The PDK used here is IHP SG13G2 with a modified .lib file: the timing, capacitance and power values were changed, while the .lef, .gds and wire RC files are unchanged. All results below are for the modified .lib, and differ from what the original PDK gives.

--- src/rtl/pwm_pkg.sv ---
// Shared types and constants for the PWM soft-start/soft-stop sequencer.
// No logic; constants only.
// Not applicable (package).
package pwm_pkg;

    localparam int RATIO_W = 8;

    // State encodings shared by the FSM and anything that decodes it.
    localparam logic [1:0] IDLE  = 2'd0;
    localparam logic [1:0] RUN   = 2'd1;
    localparam logic [1:0] REQ   = 2'd2;
    localparam logic [1:0] FAULT = 2'd3;

    typedef enum logic [1:0] {
        S_IDLE  = IDLE,
        S_RUN   = RUN,
        S_REQ   = REQ,
        S_FAULT = FAULT
    } state_t;

endpackage

--- src/rtl/ramp_step_calc.sv ---
// Next PWM ratio: moves current toward target by at most one step, saturating.
// Purely combinational, zero latency.
// No handshake; the caller samples the result when it needs it.
module ramp_step_calc
    import pwm_pkg::*;
(
    input  logic [RATIO_W-1:0] i_cur,
    input  logic [RATIO_W-1:0] i_tgt,
    input  logic [RATIO_W-1:0] i_step,
    output logic [RATIO_W-1:0] o_next
);

    // One extra bit so differences and sums never wrap past 0 or full scale.
    logic [RATIO_W:0] w_cur;
    logic [RATIO_W:0] w_tgt;
    logic [RATIO_W:0] w_step;
    logic [RATIO_W:0] w_diff;
    logic [RATIO_W:0] w_sum;
    logic [RATIO_W:0] w_sub;
    logic             w_up;

    assign w_cur  = {1'b0, i_cur};
    assign w_tgt  = {1'b0, i_tgt};
    assign w_step = {1'b0, i_step};
    assign w_up   = (w_tgt > w_cur);
    assign w_diff = w_up ? (w_tgt - w_cur) : (w_cur - w_tgt);
    assign w_sum  = w_cur + w_step;
    assign w_sub  = w_cur - w_step;

    // Jump to target when step is 0 or target is within one step, else step toward it.
    always_comb begin
        o_next = i_tgt;
        if ((i_step != '0) && (w_diff > w_step)) begin
            if (w_up) begin
                o_next = w_sum[RATIO_W] ? {RATIO_W{1'b1}} : w_sum[RATIO_W-1:0];
            end else begin
                o_next = w_sub[RATIO_W] ? '0 : w_sub[RATIO_W-1:0];
            end
        end
    end

endmodule

--- src/rtl/pwm_ramp_ctrl.sv ---
// Soft-start/soft-stop sequencer feeding the PWM generator one ratio step per tick.
// Ratio/update registered: request appears the cycle after the tick; ack consumed in one cycle.
// Holds pwm_update/pwm_ratio until pwm_done; faults if no ack within ACK_TIMEOUT cycles.
module pwm_ramp_ctrl
    import pwm_pkg::*;
#(
    parameter int TICK_DIV    = 1000,
    parameter int ACK_TIMEOUT = 1024,
    parameter int CNT_W       = 16
) (
    input  logic               clock,
    input  logic               reset_n,
    input  logic               ramp_enable,
    input  logic [RATIO_W-1:0] target_ratio,
    input  logic [RATIO_W-1:0] ramp_step,
    input  logic               estop,
    input  logic               pwm_done,
    output logic               pwm_enable,
    output logic [RATIO_W-1:0] pwm_ratio,
    output logic               pwm_update,
    output logic [RATIO_W-1:0] current_ratio,
    output logic               ramp_busy,
    output logic               fault
);

    localparam logic [CNT_W-1:0] TICK_LAST = CNT_W'(TICK_DIV - 1);
    localparam logic [CNT_W-1:0] TO_LAST   = CNT_W'(ACK_TIMEOUT - 1);

    state_t             r_state;
    state_t             w_state_nxt;
    logic [CNT_W-1:0]   r_tick_cnt;
    logic [CNT_W-1:0]   r_to_cnt;
    logic               r_pwm_enable;
    logic [RATIO_W-1:0] r_pwm_ratio;
    logic               r_pwm_update;
    logic [RATIO_W-1:0] r_current_ratio;
    logic               r_fault;

    logic [RATIO_W-1:0] w_tgt;
    logic [RATIO_W-1:0] w_next_ratio;
    logic               w_tick;
    logic               w_to_hit;
    logic               w_load_req;
    logic               w_ack;
    logic               w_active;

    // Disabling the ramp means "walk down to zero".
    assign w_tgt    = ramp_enable ? target_ratio : '0;
    assign w_active = (r_state == S_RUN) || (r_state == S_REQ);
    // Ticks that land while a request is outstanding are simply lost.
    assign w_tick   = (r_state == S_RUN) && (r_tick_cnt == TICK_LAST);
    assign w_to_hit = (r_to_cnt == TO_LAST);

    ramp_step_calc u_step (
        .i_cur  (r_current_ratio),
        .i_tgt  (w_tgt),
        .i_step (ramp_step),
        .o_next (w_next_ratio)
    );

    // State register.
    always_ff @(posedge clock or negedge reset_n) begin
        if (!reset_n) begin
            r_state <= S_IDLE;
        end else begin
            r_state <= w_state_nxt;
        end
    end

    // Next-state decode; estop wins everywhere except FAULT, done wins over timeout.
    always_comb begin
        w_state_nxt = r_state;
        w_load_req  = 1'b0;
        w_ack       = 1'b0;
        case (r_state)
            S_IDLE: begin
                if (ramp_enable && !estop) begin
                    w_state_nxt = S_RUN;
                end
            end
            S_RUN: begin
                if (estop) begin
                    w_state_nxt = S_IDLE;
                end else if (w_tick) begin
                    if (r_current_ratio != w_tgt) begin
                        w_load_req  = 1'b1;
                        w_state_nxt = S_REQ;
                    end else if (!ramp_enable) begin
                        // current == tgt == 0 here: ramp-down finished.
                        w_state_nxt = S_IDLE;
                    end
                end
            end
            S_REQ: begin
                if (estop) begin
                    w_state_nxt = S_IDLE;
                end else if (pwm_done) begin
                    w_ack       = 1'b1;
                    w_state_nxt = S_RUN;
                end else if (w_to_hit) begin
                    w_state_nxt = S_FAULT;
                end
            end
            S_FAULT: begin
                if (!ramp_enable) begin
                    w_state_nxt = S_IDLE;
                end
            end
            default: w_state_nxt = S_IDLE;
        endcase
    end

    // Tick divider runs through RUN and REQ, parked at 0 otherwise.
    always_ff @(posedge clock or negedge reset_n) begin
        if (!reset_n) begin
            r_tick_cnt <= '0;
        end else if (!w_active) begin
            r_tick_cnt <= '0;
        end else if (r_tick_cnt == TICK_LAST) begin
            r_tick_cnt <= '0;
        end else begin
            r_tick_cnt <= r_tick_cnt + 1'b1;
        end
    end

    // Ack timeout counts only while a request stays outstanding.
    always_ff @(posedge clock or negedge reset_n) begin
        if (!reset_n) begin
            r_to_cnt <= '0;
        end else if ((r_state == S_REQ) && (w_state_nxt == S_REQ)) begin
            r_to_cnt <= r_to_cnt + 1'b1;
        end else begin
            r_to_cnt <= '0;
        end
    end

    // Generator-facing outputs, all registered off the next state.
    always_ff @(posedge clock or negedge reset_n) begin
        if (!reset_n) begin
            r_pwm_enable    <= 1'b0;
            r_pwm_ratio     <= '0;
            r_pwm_update    <= 1'b0;
            r_current_ratio <= '0;
            r_fault         <= 1'b0;
        end else begin
            r_pwm_enable <= (w_state_nxt == S_RUN) || (w_state_nxt == S_REQ);
            r_pwm_update <= (w_state_nxt == S_REQ);
            r_fault      <= (w_state_nxt == S_FAULT);
            if (w_load_req) begin
                r_pwm_ratio <= w_next_ratio;
            end
            if (w_ack) begin
                r_current_ratio <= r_pwm_ratio;
            end else if ((w_state_nxt == S_FAULT) || (estop && (r_state != S_FAULT))) begin
                r_current_ratio <= '0;
            end
        end
    end

    assign pwm_enable    = r_pwm_enable;
    assign pwm_ratio     = r_pwm_ratio;
    assign pwm_update    = r_pwm_update;
    assign current_ratio = r_current_ratio;
    assign fault         = r_fault;
    assign ramp_busy     = (r_state == S_REQ) ||
                           ((r_state == S_RUN) && (r_current_ratio != w_tgt));

endmodule

--- config.mk ---
export PLATFORM = ihp-sg13g2
export DESIGN_NAME = pwm_ramp_ctrl
export DESIGN_NICKNAME = d
export VERILOG_FILES = /design/src/rtl/pwm_pkg.sv /design/src/rtl/ramp_step_calc.sv /design/src/rtl/pwm_ramp_ctrl.sv
export SDC_FILE = /design/constraint.sdc
export NUM_CORES = 1
export LEC_CHECK = 0
export BUFFER_PORTS_ARGS = -buffer_cell sg13g2_buf_4
export CAP_MARGIN = 20
export CORE_MARGIN = 25
export CORE_UTILIZATION = 25
export CTS_CLUSTER_DIAMETER = 100
export CTS_CLUSTER_SIZE = 5
export DETAILED_ROUTE_END_ITERATION = 8
export GPL_TIMING_DRIVEN = 0
export LIB_FILES = /design/modified/sg13g2_stdcell_typ_1p20V_25C.lib
export PLACE_DENSITY = 0.42
export SLEW_MARGIN = 20
export SYNTH_ARGS = -nofsm -noshare
export SYNTH_HDL_FRONTEND = slang
export SYNTH_HIERARCHICAL = 1
export SYNTH_SLANG_ARGS = --single-unit
--- constraint.sdc ---
create_clock -name clock -period 4.5 [get_ports clock]
set_input_delay 0.9 -clock clock [delete_from_list [all_inputs] [get_ports clock]]
set_output_delay 0.9 -clock clock [all_outputs]
set_load 0.05 [all_outputs]
--- ihp-sg13g2_excerpts/config.mk ---
# From ihp-sg13g2/config.mk (excerpt)
# The design's config.mk overrides what is set with ?=.
export DONT_USE_CELLS += \
sg13g2_lgcp_1 \
sg13g2_sighold \
sg13g2_slgcp_1 \
sg13g2_dfrbp_2
export CORE_MARGIN ?= 17.5
export PLACE_DENSITY ?= 0.65
export MIN_ROUTING_LAYER    ?= Metal2
export MAX_ROUTING_LAYER    ?= Metal5
--- ihp-sg13g2_excerpts/tech.lef ---
# From ihp-sg13g2/lef/sg13g2_tech.lef (excerpt)
LAYER Metal2
  TYPE ROUTING ;
  DIRECTION VERTICAL ;
  PITCH 0.48 ;
  WIDTH 0.20 ;
END Metal2
LAYER Metal3
  TYPE ROUTING ;
  DIRECTION HORIZONTAL ;
  PITCH 0.42 ;
  WIDTH 0.20 ;
END Metal3
LAYER Metal4
  TYPE ROUTING ;
  DIRECTION VERTICAL ;
  PITCH 0.48 ;
  WIDTH 0.20 ;
END Metal4
LAYER Metal5
  TYPE ROUTING ;
  DIRECTION HORIZONTAL ;
  PITCH 0.42 ;
  WIDTH 0.20 ;
END Metal5
# From ihp-sg13g2/lef/sg13g2_stdcell.lef (excerpt)
SITE CoreSite
  CLASS CORE ;
  SIZE 0.48 BY 3.78 ;
END CoreSite
--- ihp-sg13g2_excerpts/setRC.tcl ---
# From ihp-sg13g2/setRC.tcl (excerpt)
# Resistance in kohm and capacitance in pF, per um of wire. Final timing uses extracted values instead.
set_layer_rc -layer Metal2 -resistance 2.53519E-03 -capacitance 1.69121E-04
set_layer_rc -layer Metal3 -resistance 1.54329E-03 -capacitance 1.82832E-04
set_layer_rc -layer Metal4 -resistance 6.31424E-04 -capacitance 1.66454E-04
set_layer_rc -layer Metal5 -resistance 6.84051E-04 -capacitance 8.57431E-05
set_wire_rc -signal -resistance 2.07259E-03 -capacitance 1.73072E-04
set_wire_rc -clock -resistance 2.48603E-03 -capacitance 1.44812E-04
--- ihp-sg13g2_excerpts/modified/cells.lib ---
/* modified .lib (not the original values) */
/* Excerpt of the modified library that the flow read. It holds, for a selection of cell families,
   the type with the most total area after synthesis. Some cells of the worst setup path after
   layout are included. Some of that path's arcs have their delay table, with only the index points
   near the path's slews and loads. Where several tables fit an arc's edges, the slowest sets its
   delay; tables that set no delay on this path are left out. Further tables are examples, with
   their first few index points only. Everything else is left out. */
/* /design/modified/sg13g2_stdcell_typ_1p20V_25C.lib (modified) */
library (sg13g2_stdcell_typ_1p20V_25C) {
  delay_model : table_lookup;
  capacitive_load_unit (1,pf);
  leakage_power_unit : "1pW";
  time_unit : "1ns";
  voltage_unit : "1V";
  nom_voltage : 1.2;
  power_lut_template (POWER_7x7ds1) {
    variable_1 : input_transition_time;
    variable_2 : total_output_net_capacitance;
  }
  lu_table_template (TIMING_DELAY_7x7ds1) {
    variable_1 : input_net_transition;
    variable_2 : total_output_net_capacitance;
  }
  power_lut_template (passive_POWER_7x1ds1) {
    variable_1 : input_transition_time;
  }
  cell (sg13g2_a221oi_1) {
    area : 14.5152;
    cell_leakage_power : 172.063;
    pin (Y) {
      direction : "output";
      function : "!((A1*A2)+(B1*B2)+C1)";
    }
    pin (A1) {
      direction : "input";
      capacitance : 0.00385652;
    }
    pin (A2) {
      direction : "input";
      capacitance : 0.00390321;
    }
    pin (B1) {
      direction : "input";
      capacitance : 0.00380189;
    }
    pin (B2) {
      direction : "input";
      capacitance : 0.00392677;
    }
    pin (C1) {
      direction : "input";
      capacitance : 0.00371267;
    }
  }
  cell (sg13g2_a22oi_1) {
    area : 10.8486;
    pin (Y) {
      direction : "output";
      function : "!((A1*A2)+(B1*B2))";
      timing () {
        related_pin : "A1";
        timing_sense : negative_unate;
        timing_type : combinational;
        when : "(A2 * B1)";
        cell_rise (TIMING_DELAY_7x7ds1) {
          index_1 ("0.174, 0.3294");
          index_2 ("0.001, 0.0234");
          values ( \
            "0.164746, 0.411787", \
            "0.199682, 0.493078" \
          );
        }
      }
    }
    pin (A1) {
      direction : "input";
      capacitance : 0.00403469;
    }
    pin (A2) {
      direction : "input";
      capacitance : 0.0040244;
    }
    pin (B1) {
      direction : "input";
      capacitance : 0.00394923;
    }
    pin (B2) {
      direction : "input";
      capacitance : 0.00392001;
    }
  }
  cell (sg13g2_and2_1) {
    area : 9.072;
    cell_leakage_power : 103.208;
    pin (X) {
      direction : "output";
      function : "(A*B)";
    }
    pin (A) {
      direction : "input";
      capacitance : 0.00289852;
    }
    pin (B) {
      direction : "input";
      capacitance : 0.00289118;
    }
  }
  cell (sg13g2_and2_2) {
    area : 10.8864;
    pin (X) {
      direction : "output";
      function : "(A*B)";
      timing () {
        related_pin : "A";
        timing_sense : positive_unate;
        timing_type : combinational;
        cell_fall (TIMING_DELAY_7x7ds1) {
          index_1 ("0.0186, 0.0966");
          index_2 ("0.001, 0.0468, 0.078");
          values ( \
            "0.108066, 0.207384, 0.262164", \
            "0.167202, 0.268155, 0.323239" \
          );
        }
      }
    }
    pin (A) {
      direction : "input";
      capacitance : 0.00289405;
    }
    pin (B) {
      direction : "input";
      capacitance : 0.00291067;
    }
  }
  cell (sg13g2_buf_1) {
    area : 7.2576;
    pin (X) {
      direction : "output";
      function : "A";
      timing () {
        related_pin : "A";
        timing_sense : positive_unate;
        timing_type : combinational;
        cell_rise (TIMING_DELAY_7x7ds1) {
          index_1 ("0.3294, 0.6408");
          index_2 ("0.001, 0.0234, 0.039");
          values ( \
            "0.219298, 0.334462, 0.406207", \
            "0.283892, 0.410863, 0.481993" \
          );
        }
      }
    }
    pin (A) {
      direction : "input";
      capacitance : 0.00226339;
    }
  }
  cell (sg13g2_buf_8) {
    area : 23.5872;
    cell_leakage_power : 803.52;
    pin (X) {
      direction : "output";
      function : "A";
    }
    pin (A) {
      direction : "input";
      capacitance : 0.00856578;
    }
  }
  cell (sg13g2_dfrbpq_1) {
    area : 48.9888;
    cell_leakage_power : 791.3;
    pin (Q) {
      direction : "output";
      function : "IQ";
      timing () {
        related_pin : "CLK";
        timing_sense : non_unate;
        timing_type : rising_edge;
        cell_rise (TIMING_DELAY_7x7ds1) {
          index_1 ("0.0186, 0.0966");
          index_2 ("0.001, 0.0234, 0.039");
          values ( \
            "0.267294, 0.378861, 0.452931", \
            "0.33154, 0.44409, 0.518359" \
          );
        }
      }
    }
    pin (CLK) {
      direction : "input";
      capacitance : 0.0025758;
      internal_power () {
        rise_power (passive_POWER_7x1ds1) {
          index_1 ("0.0186, 0.0966");
          values ( \
            "0.0111573, 0.0107671" \
          );
        }
      }
    }
    pin (D) {
      direction : "input";
      capacitance : 0.00132025;
    }
    pin (RESET_B) {
      direction : "input";
      capacitance : 0.00473059;
    }
    ff (IQ,IQN) {
      clear : "RESET_B'";
      clocked_on : "CLK";
      next_state : "D";
    }
  }
  cell (sg13g2_inv_1) {
    area : 5.4432;
    cell_leakage_power : 46.6224;
    pin (Y) {
      direction : "output";
      function : "!(A)";
      timing () {
        related_pin : "A";
        timing_sense : negative_unate;
        timing_type : combinational;
        cell_rise (TIMING_DELAY_7x7ds1) {
          index_1 ("0.0186, 0.0966");
          index_2 ("0.001, 0.0234");
          values ( \
            "0.0331092, 0.136684", \
            "0.0641318, 0.20508" \
          );
        }
      }
    }
    pin (A) {
      direction : "input";
      capacitance : 0.00275275;
    }
  }
  cell (sg13g2_mux2_1) {
    area : 18.144;
    cell_leakage_power : 194.608;
    pin (X) {
      direction : "output";
      function : "(!S*A0)+(S*A1)";
      timing () {
        related_pin : "A0";
        timing_sense : positive_unate;
        timing_type : combinational;
        cell_fall (TIMING_DELAY_7x7ds1) {
          index_1 ("0.0186, 0.0966, 0.174");
          index_2 ("0.001, 0.0234, 0.039");
          values ( \
            "0.108848, 0.19221, 0.234184", \
            "0.144237, 0.22882, 0.271004", \
            "0.171048, 0.258171, 0.300688" \
          );
        }
      }
    }
    pin (A0) {
      direction : "input";
      capacitance : 0.00364252;
    }
    pin (A1) {
      direction : "input";
      capacitance : 0.00377884;
    }
    pin (S) {
      direction : "input";
      capacitance : 0.00661591;
    }
  }
  cell (sg13g2_nand2_1) {
    area : 7.2576;
    cell_leakage_power : 125.931;
    pin (Y) {
      direction : "output";
      function : "!(A*B)";
      timing () {
        related_pin : "A";
        timing_sense : negative_unate;
        timing_type : combinational;
        cell_rise (TIMING_DELAY_7x7ds1) {
          index_1 ("0.0186, 0.0966");
          index_2 ("0.001, 0.0234, 0.039");
          values ( \
            "0.0297606, 0.113787, 0.170426", \
            "0.0572543, 0.169662, 0.228321" \
          );
        }
      }
      internal_power () {
        related_pin : "B";
        rise_power (POWER_7x7ds1) {
          index_1 ("0.0186, 0.0966, 0.174");
          index_2 ("0.001, 0.0234, 0.039");
          values ( \
            "0.00141943, 0.00152679, 0.00150883", \
            "0.00130842, 0.00142773, 0.00143152", \
            "0.00139308, 0.00138286, 0.00140986" \
          );
        }
      }
    }
    pin (A) {
      direction : "input";
      capacitance : 0.00300137;
    }
    pin (B) {
      direction : "input";
      capacitance : 0.00309724;
    }
  }
  cell (sg13g2_nor2_1) {
    area : 7.2576;
    cell_leakage_power : 131.848;
    pin (Y) {
      direction : "output";
      function : "!(A+B)";
    }
    pin (A) {
      direction : "input";
      capacitance : 0.00343597;
    }
    pin (B) {
      direction : "input";
      capacitance : 0.00329854;
    }
  }
  cell (sg13g2_nor4_2) {
    area : 21.7728;
    pin (Y) {
      direction : "output";
      function : "!(A+B+C+D)";
      timing () {
        related_pin : "D";
        timing_sense : negative_unate;
        timing_type : combinational;
        cell_fall (TIMING_DELAY_7x7ds1) {
          index_1 ("0.0186, 0.0966, 0.174");
          index_2 ("0.001, 0.0468");
          values ( \
            "0.0341924, 0.110408", \
            "0.0685574, 0.178276", \
            "0.086467, 0.229159" \
          );
        }
      }
    }
    pin (A) {
      direction : "input";
      capacitance : 0.00650753;
    }
    pin (B) {
      direction : "input";
      capacitance : 0.00646039;
    }
    pin (C) {
      direction : "input";
      capacitance : 0.00640943;
    }
    pin (D) {
      direction : "input";
      capacitance : 0.00625339;
    }
  }
  cell (sg13g2_o21ai_1) {
    area : 9.072;
    cell_leakage_power : 124.107;
    pin (Y) {
      direction : "output";
      function : "!((A1+A2)*B1)";
      timing () {
        related_pin : "A1";
        timing_sense : negative_unate;
        timing_type : combinational;
        cell_rise (TIMING_DELAY_7x7ds1) {
          index_1 ("0.0966, 0.174");
          index_2 ("0.001, 0.0234");
          values ( \
            "0.12872, 0.345643", \
            "0.153743, 0.383083" \
          );
        }
      }
    }
    pin (A1) {
      direction : "input";
      capacitance : 0.00431558;
    }
    pin (A2) {
      direction : "input";
      capacitance : 0.00427597;
    }
    pin (B1) {
      direction : "input";
      capacitance : 0.00410833;
    }
  }
  cell (sg13g2_or2_1) {
    area : 9.072;
    cell_leakage_power : 126.385;
    pin (X) {
      direction : "output";
      function : "(A+B)";
      timing () {
        related_pin : "A";
        timing_sense : positive_unate;
        timing_type : combinational;
        cell_rise (TIMING_DELAY_7x7ds1) {
          index_1 ("0.0966, 0.174");
          index_2 ("0.001, 0.0234");
          values ( \
            "0.0916598, 0.156827", \
            "0.115147, 0.181167" \
          );
        }
      }
    }
    pin (A) {
      direction : "input";
      capacitance : 0.00254281;
    }
    pin (B) {
      direction : "input";
      capacitance : 0.00236603;
    }
  }
  cell (sg13g2_xnor2_1) {
    area : 14.5152;
    cell_leakage_power : 173.343;
    pin (Y) {
      direction : "output";
      function : "!(A^B)";
      internal_power () {
        related_pin : "B";
        rise_power (POWER_7x7ds1) {
          index_1 ("0.0186, 0.0966");
          index_2 ("0.001, 0.0234");
          values ( \
            "0.00525008, 0.00522826", \
            "0.00502753, 0.00513158" \
          );
        }
      }
    }
    pin (A) {
      direction : "input";
      capacitance : 0.00562179;
    }
    pin (B) {
      direction : "input";
      capacitance : 0.00508831;
    }
  }
  cell (sg13g2_xor2_1) {
    area : 14.5152;
    pin (X) {
      direction : "output";
      function : "(A^B)";
      timing () {
        related_pin : "B";
        timing_sense : positive_unate;
        timing_type : combinational;
        when : "!A";
        cell_fall (TIMING_DELAY_7x7ds1) {
          index_1 ("0.0186, 0.0966, 0.174");
          index_2 ("0.001, 0.0234");
          values ( \
            "0.103635, 0.181601", \
            "0.143588, 0.223404", \
            "0.170794, 0.252618" \
          );
        }
      }
    }
    pin (A) {
      direction : "input";
      capacitance : 0.00574527;
    }
    pin (B) {
      direction : "input";
      capacitance : 0.00513561;
    }
  }
}
# results with the modified .lib
# Word-level counts from Yosys, hierarchy flattened
# Cells that the tools add are included.
[op_classes] muxes=27 eq_ne=10 n_reduce_logical=14 n_lt_le_gt_ge=2 n_addsub=6
[ops] cell="$mux W8" count=7
[ops] cell="$mux W16" count=3
[ops] cell="$add A16 B1 Y16 const B" count=2
[ops] cell="$eq A16 B10 Y1 const B" count=2
[ops] cell="$sub A8 B8 Y9" count=3
[ops] cell="$mux W2" count=8
[ops] cell="$add A8 B8 Y9" count=1
[ops] cell="$gt A9 B8 Y1" count=1
[ops] cell="$mux W9" count=1
[ops] cell="$eq A2 B2 Y1 const B" count=4
[ops] cell="$gt A8 B8 Y1" count=1
[ops] cell="$ne A8 B8 Y1" count=1
[ops] cell="$pmux W2 S4" count=1
[ops] cell="$reduce_bool A8 Y1" count=1
[ops] cell="$mux W1" count=7
[ops] cell="$logic_and A1 B1 Y1" count=6
[ops] cell="$eq A2 B1 Y1 const B" count=2
[ops] cell="$logic_or A1 B1 Y1" count=4
[ops] cell="$logic_not A2 Y1" count=1
[ops] cell="$ne A2 B2 Y1 const B" count=1
[ops] cell="$reduce_bool A2 Y1" count=1
[ops] cell="$logic_not A1 Y1" count=1
[totals] ff_bits=53 output_inout_bits=20 wordCells=67 input_bits=21

# Logic depth before layout (Yosys ltp)
[depth] ltp_word=10 depth_mapped=17 depth_no_buf=13

# Modules after synthesis
# Netlist, hierarchy kept.
[by_module_without_submodules] module="pwm_ramp_ctrl" area_each_um2=4871.7 cells_each=266 seq_area_each_um2=2596.4 n_inst=1
[by_module_without_submodules] module="ramp_step_calc" area_each_um2=3085.8 cells_each=295 seq_area_each_um2=0.0 n_inst=1

# Worst setup path before layout
# Ideal clock, no wire load.
[synth_path] path_type="input-to-reg" from="in ramp_enable" to="reg r_pwm_ratio[0], in the netlist pwm_ratio[0]" required_ns=4.282 arrival_ns=4.284 stages=17 path_slack_ns=-0.002 path_buffers=4 setup_time_ns=0.218 path_cell_list="buf_2 -> and2_1 -> buf_8 -> nor2b_1 -> o21ai_1 -> a21oi_1 -> or3_1 -> buf_8 -> a221oi_1 -> and2_1 -> a22oi_1 -> o21ai_1 -> a221oi_1 -> a22oi_1 -> buf_8 -> mux2_1 -> mux2_1"
[synth_between] elab_chain_cells=6 word_cells_on_any_way=14 classes_between="add/sub (2); order compare (2); eq/ne (1); mux (8); reduce/logical (1)"
[synth_rtl] item="start: declaration" line_no="pwm_ramp_ctrl.sv:13" source="input logic ramp_enable,"
[synth_rtl] item="$mux W8 (*)" line_no="pwm_ramp_ctrl.sv:48" source="assign w_tgt = ramp_enable ? target_ratio : '0;"
[synth_rtl] item="via w_tgt[3]" line_no="pwm_ramp_ctrl.sv:39" source="logic [RATIO_W-1:0] w_tgt;"
[synth_rtl] item="$sub A8 B8 Y9 / $gt A8 B8 Y1 (equally long branches)" line_no="ramp_step_calc.sv:26, ramp_step_calc.sv:25"
[synth_rtl] item="$mux W9" line_no="ramp_step_calc.sv:26" source="assign w_diff = w_up ? (w_tgt - w_cur) : (w_cur - w_tgt);"
[synth_rtl] item="$gt A9 B8 Y1" line_no="ramp_step_calc.sv:33" source="if ((i_step != '0) && (w_diff > w_step)) begin"
[synth_rtl] item="$logic_and A1 B1 Y1" line_no="ramp_step_calc.sv:33"
[synth_rtl] item="$mux W8 (*)" line_no="ramp_step_calc.sv:33"
[synth_rtl] item="via w_next_ratio[0]" line_no="pwm_ramp_ctrl.sv:40" source="logic [RATIO_W-1:0] w_next_ratio;"
[synth_rtl] item="end signal: assignment" line_no="pwm_ramp_ctrl.sv:150" source="r_pwm_ratio <= w_next_ratio;"
[synth_rtl] item="end: declaration" line_no="pwm_ramp_ctrl.sv:34" source="logic [RATIO_W-1:0] r_pwm_ratio;"
# The timed path passes the listed nets; every way through them passes the cells marked *.
# A chain may end at the register's enable or synchronous reset.

# Worst setup path in the final report
[layout_path] from="in ramp_enable" to="reg r_pwm_ratio[4], in the netlist pwm_ratio[4]"
# The elaborated chain is that of the path after synthesis.

# Cells and area after synthesis, for the excerpt's cell types
[synth_cells_by_type] cell="dfrbpq_1" count=53 total_area_um2=2596.4
[synth_cells_by_type] cell="xnor2_1" count=35 total_area_um2=508.0
[synth_cells_by_type] cell="nand2_1" count=58 total_area_um2=420.9
[synth_cells_by_type] cell="nor2_1" count=58 total_area_um2=420.9
[synth_cells_by_type] cell="o21ai_1" count=45 total_area_um2=408.2
[synth_cells_by_type] cell="xor2_1" count=25 total_area_um2=362.9
[synth_cells_by_type] cell="mux2_1" count=18 total_area_um2=326.6
[synth_cells_by_type] cell="a221oi_1" count=19 total_area_um2=275.8
[synth_cells_by_type] cell="and2_1" count=27 total_area_um2=244.9
[synth_cells_by_type] cell="buf_8" count=8 total_area_um2=188.7
[synth_cells_by_type] cell="a22oi_1" count=14 total_area_um2=151.9
[synth_cells_by_type] cell="inv_1" count=18 total_area_um2=98.0
[synth_cells_by_type] cell="or2_1" count=10 total_area_um2=90.7
[synth_cells_by_type] cell="nor4_2" count=3 total_area_um2=65.3
[synth_cells_by_type] cell="buf_1" count=7 total_area_um2=50.8
[synth_cells_by_type] cell="types not in the excerpt (24)" count=163 total_area_um2=1747.3
[synth_cells_by_type] cell="total" count=561 total_area_um2=7957.4

# Cell delays on the worst setup path of the routed design
# With extracted wires. A load is pins plus wire; the timer also models wire resistance, so a delay can differ from the table's value at that load.
[layout_launch] path_type="input-to-reg" port_arrival_ns=0.9000
[layout_path_arcs] cell="buf_16" pins="A -> X" edge_in_out="fall -> fall" wire_delay_in_ns=0.0003 in_slew_ns=0.0006 fanout=6 load_pF=0.0462 cell_delay_ns=0.1031
[layout_path_arcs] cell="buf_16" pins="A -> X" edge_in_out="fall -> fall" wire_delay_in_ns=0.0001 in_slew_ns=0.0388 fanout=3 load_pF=0.0287 cell_delay_ns=0.1281
[layout_path_arcs] cell="buf_16" pins="A -> X" edge_in_out="fall -> fall" wire_delay_in_ns=0.0004 in_slew_ns=0.0361 fanout=6 load_pF=0.0282 cell_delay_ns=0.1258
[layout_path_arcs] cell="and2_2" pins="A -> X" edge_in_out="fall -> fall" wire_delay_in_ns=0.0005 in_slew_ns=0.0358 fanout=4 load_pF=0.0227 cell_delay_ns=0.1681
[layout_path_arcs] cell="xor2_1" pins="B -> X" edge_in_out="fall -> fall" wire_delay_in_ns=0.0006 in_slew_ns=0.0768 fanout=2 load_pF=0.0068 cell_delay_ns=0.1539
[layout_path_arcs] cell="buf_2" pins="A -> X" edge_in_out="fall -> fall" wire_delay_in_ns=0.0000 in_slew_ns=0.1223 fanout=2 load_pF=0.0103 cell_delay_ns=0.1949
[layout_path_arcs] cell="nor4_2" pins="B -> Y" edge_in_out="fall -> rise" wire_delay_in_ns=0.0001 in_slew_ns=0.0523 fanout=3 load_pF=0.0240 cell_delay_ns=0.3700
[layout_path_arcs] cell="buf_1" pins="A -> X" edge_in_out="rise -> rise" wire_delay_in_ns=0.0005 in_slew_ns=0.3801 fanout=2 load_pF=0.0075 cell_delay_ns=0.2638
[layout_path_arcs] cell="and3_1" pins="C -> X" edge_in_out="rise -> rise" wire_delay_in_ns=0.0001 in_slew_ns=0.0831 fanout=2 load_pF=0.0094 cell_delay_ns=0.2411
[layout_path_arcs] cell="or2_1" pins="A -> X" edge_in_out="rise -> rise" wire_delay_in_ns=0.0001 in_slew_ns=0.0995 fanout=1 load_pF=0.0078 cell_delay_ns=0.1123
[layout_path_arcs] cell="nor4_2" pins="D -> Y" edge_in_out="rise -> fall" wire_delay_in_ns=0.0000 in_slew_ns=0.0478 fanout=3 load_pF=0.0167 cell_delay_ns=0.0774
[layout_path_arcs] cell="o21ai_1" pins="A1 -> Y" edge_in_out="fall -> rise" wire_delay_in_ns=0.0003 in_slew_ns=0.1352 fanout=1 load_pF=0.0051 cell_delay_ns=0.1818
[layout_path_arcs] cell="and4_2" pins="B -> X" edge_in_out="rise -> rise" wire_delay_in_ns=0.0000 in_slew_ns=0.1386 fanout=4 load_pF=0.0195 cell_delay_ns=0.3741
[layout_path_arcs] cell="and3_1" pins="B -> X" edge_in_out="rise -> rise" wire_delay_in_ns=0.0003 in_slew_ns=0.1129 fanout=1 load_pF=0.0050 cell_delay_ns=0.2299
[layout_path_arcs] cell="a221oi_1" pins="A2 -> Y" edge_in_out="rise -> fall" wire_delay_in_ns=0.0000 in_slew_ns=0.0702 fanout=1 load_pF=0.0058 cell_delay_ns=0.1661
[layout_path_arcs] cell="a22oi_1" pins="A1 -> Y" edge_in_out="fall -> rise" wire_delay_in_ns=0.0000 in_slew_ns=0.2128 fanout=1 load_pF=0.0136 cell_delay_ns=0.3183
[layout_path_arcs] cell="buf_8" pins="A -> X" edge_in_out="rise -> rise" wire_delay_in_ns=0.0002 in_slew_ns=0.2702 fanout=8 load_pF=0.0719 cell_delay_ns=0.2803
[layout_path_arcs] cell="mux2_1" pins="S -> X" edge_in_out="rise -> fall" wire_delay_in_ns=0.0012 in_slew_ns=0.0922 fanout=1 load_pF=0.0079 cell_delay_ns=0.2132
[layout_path_arcs] cell="mux2_1" pins="A0 -> X" edge_in_out="fall -> fall" wire_delay_in_ns=0.0001 in_slew_ns=0.0585 fanout=1 load_pF=0.0038 cell_delay_ns=0.1376
[layout_capture] arrival_ns=4.7446 required_ns=4.6253 path_slack_ns=-0.1192

# results with the modified .lib
==> results.md <==
Global route:
- The number of antenna violations at the first check in global routing is 0.
- The global-route wire length before repair is 29.5 mm.
- Summed over all layers, the global routing overflow is 0.
- Entering global routing, the biggest net connects 9 pins.
- The total global routing track utilization is 0.0494.
- The via count of the first global-routing pass is around 4400.

Worst setup path:
- In this design, the stage delay of the slowest critical-path cell is approximately 0.37 ns.
- The critical path launch point is ramp_enable.
- Counting stages on the worst path, the most repeated cell is sg13g2_buf_16.
- The cell at the slowest stage of the critical path is sg13g2_nor4_2.
- Of all nets on the critical path, the largest fanout is 8.
- The endpoint of the worst setup timing path is pwm_ratio[4].
- Setup slack on the worst reg-to-reg path comes out at 0.01 ns.
- The worst register-to-register path ends at pwm_ratio[4].
- The worst register-to-register path begins at current_ratio[3].
- Data arrives at the worst endpoint at 4.74 ns.
- The path depth of the worst reg2reg path is 16.
- The kind of capture point of the worst setup path is a flop.
- Traced cell by cell, the critical path runs through buf_16, buf_16, buf_16, and2_2, xor2_1, buf_2, nor4_2, buf_1, and3_1, or2_1, nor4_2, o21ai_1, and4_2, and3_1, a221oi_1, a22oi_1, buf_8, mux2_1, mux2_1.
- For the worst setup path, the data required time is 4.63 ns.
- The critical setup path kind is in2reg.
- The worst setup path is launched from a primary input.

Floorplan:
- The initial utilization of the core area, before any placement, comes to 0.258.
- The core box area is between 30000 and 40000 µm².
- The floorplan step set the die height to 228 µm.
- The number of tap cells inserted is 0.
- The die area is about 52000 µm².
- The site row count is 46.
- The width of the chip is 228 µm.
- The I/O pin count is 41.

STA:
- The final-report hold violation count is 0.
- In the finished design, the share of the clock period the worst path needs comes to 1.03.
- The maximum clock frequency is 216 MHz.
- Subtracting the final worst setup slack from the clock period gives ~4.6 ns.
- Setup repair after global routing could not meet its margin everywhere.
- The final setup skew is 0.00544 ns.
- At the pin with the least slew margin, the transition time is between 0.8 and 0.9 ns.
- In the post-route analysis, the smallest setup slack over all paths is -0.119 ns.
- The number of endpoints failing setup at the final stage is 8.
- The sum of negative setup slack is -0.856 ns.
- The max-fanout violation count is 0.
- The max-slew violation count was 0.
- Headroom to the max-slew limit came out at 0.659.

Logic synthesis:
- The yosys synthesis warning count is 4.
- The area of the mapped netlist is between 7000 and 8000 µm².
- The post-synthesis sequential area ratio is 0.326.
- The top cell type by total area after synthesis is sg13g2_dfrbpq_1.
- The post-synthesis cell type count is 39.
- Counting flops and latches in the post-synthesis netlist gives 53.
- Sorting the synthesized cells by area gives the leading types as sg13g2_dfrbpq_1 (33%), sg13g2_xnor2_1 (6.4%), sg13g2_nand2_1 (5.3%).
- The average instance in the mapped netlist occupies 14.2 µm².
- The share of synthesized area in the top cell type comes to 0.326.
- The most used flip-flop cell after synthesis is sg13g2_dfrbpq_1.
- Counting every instance in the synthesized netlist gives 561.
- The net count after synthesis is 582.

CTS:
- The number of clock sinks seen by CTS is 53.
- The buffer levels on the longest clock path is 2.
- The TritonCTS clock tree is done.
- The number of H-tree levels is 3.
- The later pin in the worst-skew pair is clocked with a latency of 0.32 ns.
- After clock tree synthesis, the clock-pin slew on the worst setup and hold paths is 0.05 ns.
- The cell at the root of the clock tree is sg13g2_buf_8.
- Counting the buffers created by CTS gives 9.

Placed design:
- Once placement completed, the tool counted placed cells totaling about 630.
- Buffers placed on the I/O ports in this run total 35.
- The post-placement setup slack is -1.71 ns.
- The congestion estimate from routability-driven global placement came to 0.482.
- Detailed placement finished with a half-perimeter wire length of 15.4 mm.
- Once placement finished, the instance area stood at 8710 µm².

Detailed routing:
- The first-iteration detailed-routing DRC count is 129.
- The detailed-route DRC error count is 0.
- After detailed routing, the average wire length per cell comes to about 28 µm.
- The via count of the routed design is 4242.
- The first TritonRoute pass finished after 4 iterations.
- The detail route stage leaves a number of antenna-violating nets equal to 0.
- Dividing the detail-routed via count by the number of cells gives 6.24.
- The total length of routed wires is 19.1 mm.

Power and ir drop:
- Of the total power, combinational logic draws 0.167.
- The worst ir drop on vdd is roughly 1400 µV.
- For this design the ratio of total power to cell area is 115 nW/µm².
- The share of total power dissipated in the clock network is 0.237.
- In this run the static leakage power is 1210 nW.
- The internal portion of the total power is 867 µW.
- The design draws between 1 and 1.5 mW.
- The analysis attributes to net switching a power of between 200 and 250 µW.
- The switching portion of total power is 0.205.
- Of the total power, registers draw 0.596.

Status:
- The flow ran to the end, but the final reports show violations.
- The checks that failed: setup timing.

Final layout:
- The finished cells cover 9470 µm².
- The antenna diode count is 0.
- The number of nets in the layout is 700.
- The finished layout holds 680 standard cells, fillers aside.
- From synthesis to final layout, the design area changed by 19.1%.
- Of the cells placed in the final design, the portion with a size suffix greater than 1 is 0.163.

Min path:
- The type of the worst min-delay path is reg2reg.

Run:
- The tool flagged a number of max-cap violations equal to 0.
placed cells by master, fill, tap and decap left out, types with 23 or more instances in the layout:
master,netlist,routed
sg13g2_xor2_1,25,25
sg13g2_xnor2_1,35,35
sg13g2_and2_1,27,23
sg13g2_buf_4,3,37
sg13g2_nor2_1,58,58
sg13g2_buf_1,7,67
sg13g2_a21oi_1,28,26
sg13g2_dfrbpq_1,53,53
sg13g2_nand2_1,58,56
sg13g2_o21ai_1,45,45
registers in the layout, summed over array words and instances, names as in the netlist:
register	cells
current_ratio	8
fault	1
pwm_enable	1
pwm_ratio	8
pwm_update	1
r_state	2
r_tick_cnt	16
r_to_cnt	16
through the flow:
step	hold slack (ns)	util
floorplan	0.508	-
global placement	0.518	0.274
detailed placement	0.519	0.282
CTS	0.545	0.303
global route	0.572	0.307
finish	0.536	0.307
layout make-up:
cell class / instances / area, µm²
Buffer: 18 / 312
Clock buffer: 9 / 212
Clock inverter: 3 / 16.3
Fill cell: 2120 / 21400
Inverter: 19 / 107
Multi-Input combinational cell: 468 / 5000
Sequential cell: 53 / 2600
Timing Repair Buffer: 110 / 1230
power by group through the flow:
| stage | clock network, mW | logic (mW) | registers, mW |
|---|---|---|---|
| floorplan | 0 | 0.106 | 0.663 |
| global placement | 0 | 0.157 | 0.661 |
| detailed placement | 0 | 0.163 | 0.661 |
| CTS | 0.264 | 0.180 | 0.650 |
| global route | 0.283 | 0.201 | 0.650 |
| finish | 0.259 | 0.182 | 0.650 |
routing by layer:
layer	global-route usage	vias to the layer above	wire [µm]
Metal3	0.0841	26	8760
Metal5	0	-	0
Metal1	-	2255	-
Metal2	0.117	1961	10200
Metal4	0	0	121
cell usage after synthesis, drive strengths merged, types with 11 or more instances:
master and count:
nor2 67, nand2 58, dfrbpq 53, o21ai 45, xnor2 35, a21oi 29
and2 27, xor2 25, buf 21, a221oi 19, inv 19, nand3 19
nor2b 19, mux2 18, nor3 15, nor4 15, a22oi 14, nand2b 12
or2 11
worst max-delay path, delay by kind of cell:
family / cells / cell delay [ns]
and+or+nand+nor: 7 / 1.57
buffers and inverters: 6 / 1.09
AOI/OAI and AO/OA: 3 / 0.67
muxes: 2 / 0.35
xor gates and xnor gates: 1 / 0.15
worst min path at each step:
stage	startpoint	endpoint	slack [ns]	depth (start not counted)
finish	pwm_ratio[1]	pwm_ratio[1]	0.54	1
global route	pwm_ratio[1]	pwm_ratio[1]	0.57	1
CTS	pwm_ratio[0]	pwm_ratio[0]	0.54	1
detailed placement	pwm_ratio[0]	pwm_ratio[0]	0.52	1
global placement	pwm_ratio[7]	current_ratio[7]	0.52	2
floorplan	r_to_cnt[0]	r_to_cnt[0]	0.51	1
kinds of logic (layout without fill, tap and decap cells):
| logic type | after synthesis | after routing | synth area share |
|---|---|---|---|
| simple gates | 275 | 275 | 0.315 |
| compound gates | 115 | 115 | 0.152 |
| xor+xnor | 60 | 60 | 0.109 |
| flops | 53 | 53 | 0.326 |
| buf+inv | 40 | 159 | 0.0568 |
| mux | 18 | 18 | 0.0410 |
what timing repair did:
item	in CTS	in global routing
resized for setup	31	15
gates cloned	0	0
setup endpoints to repair	8	8
pin swaps	20	26
hold buffers	0	0
setup buffers	33	11
Power figures use the tool's default switching activity.
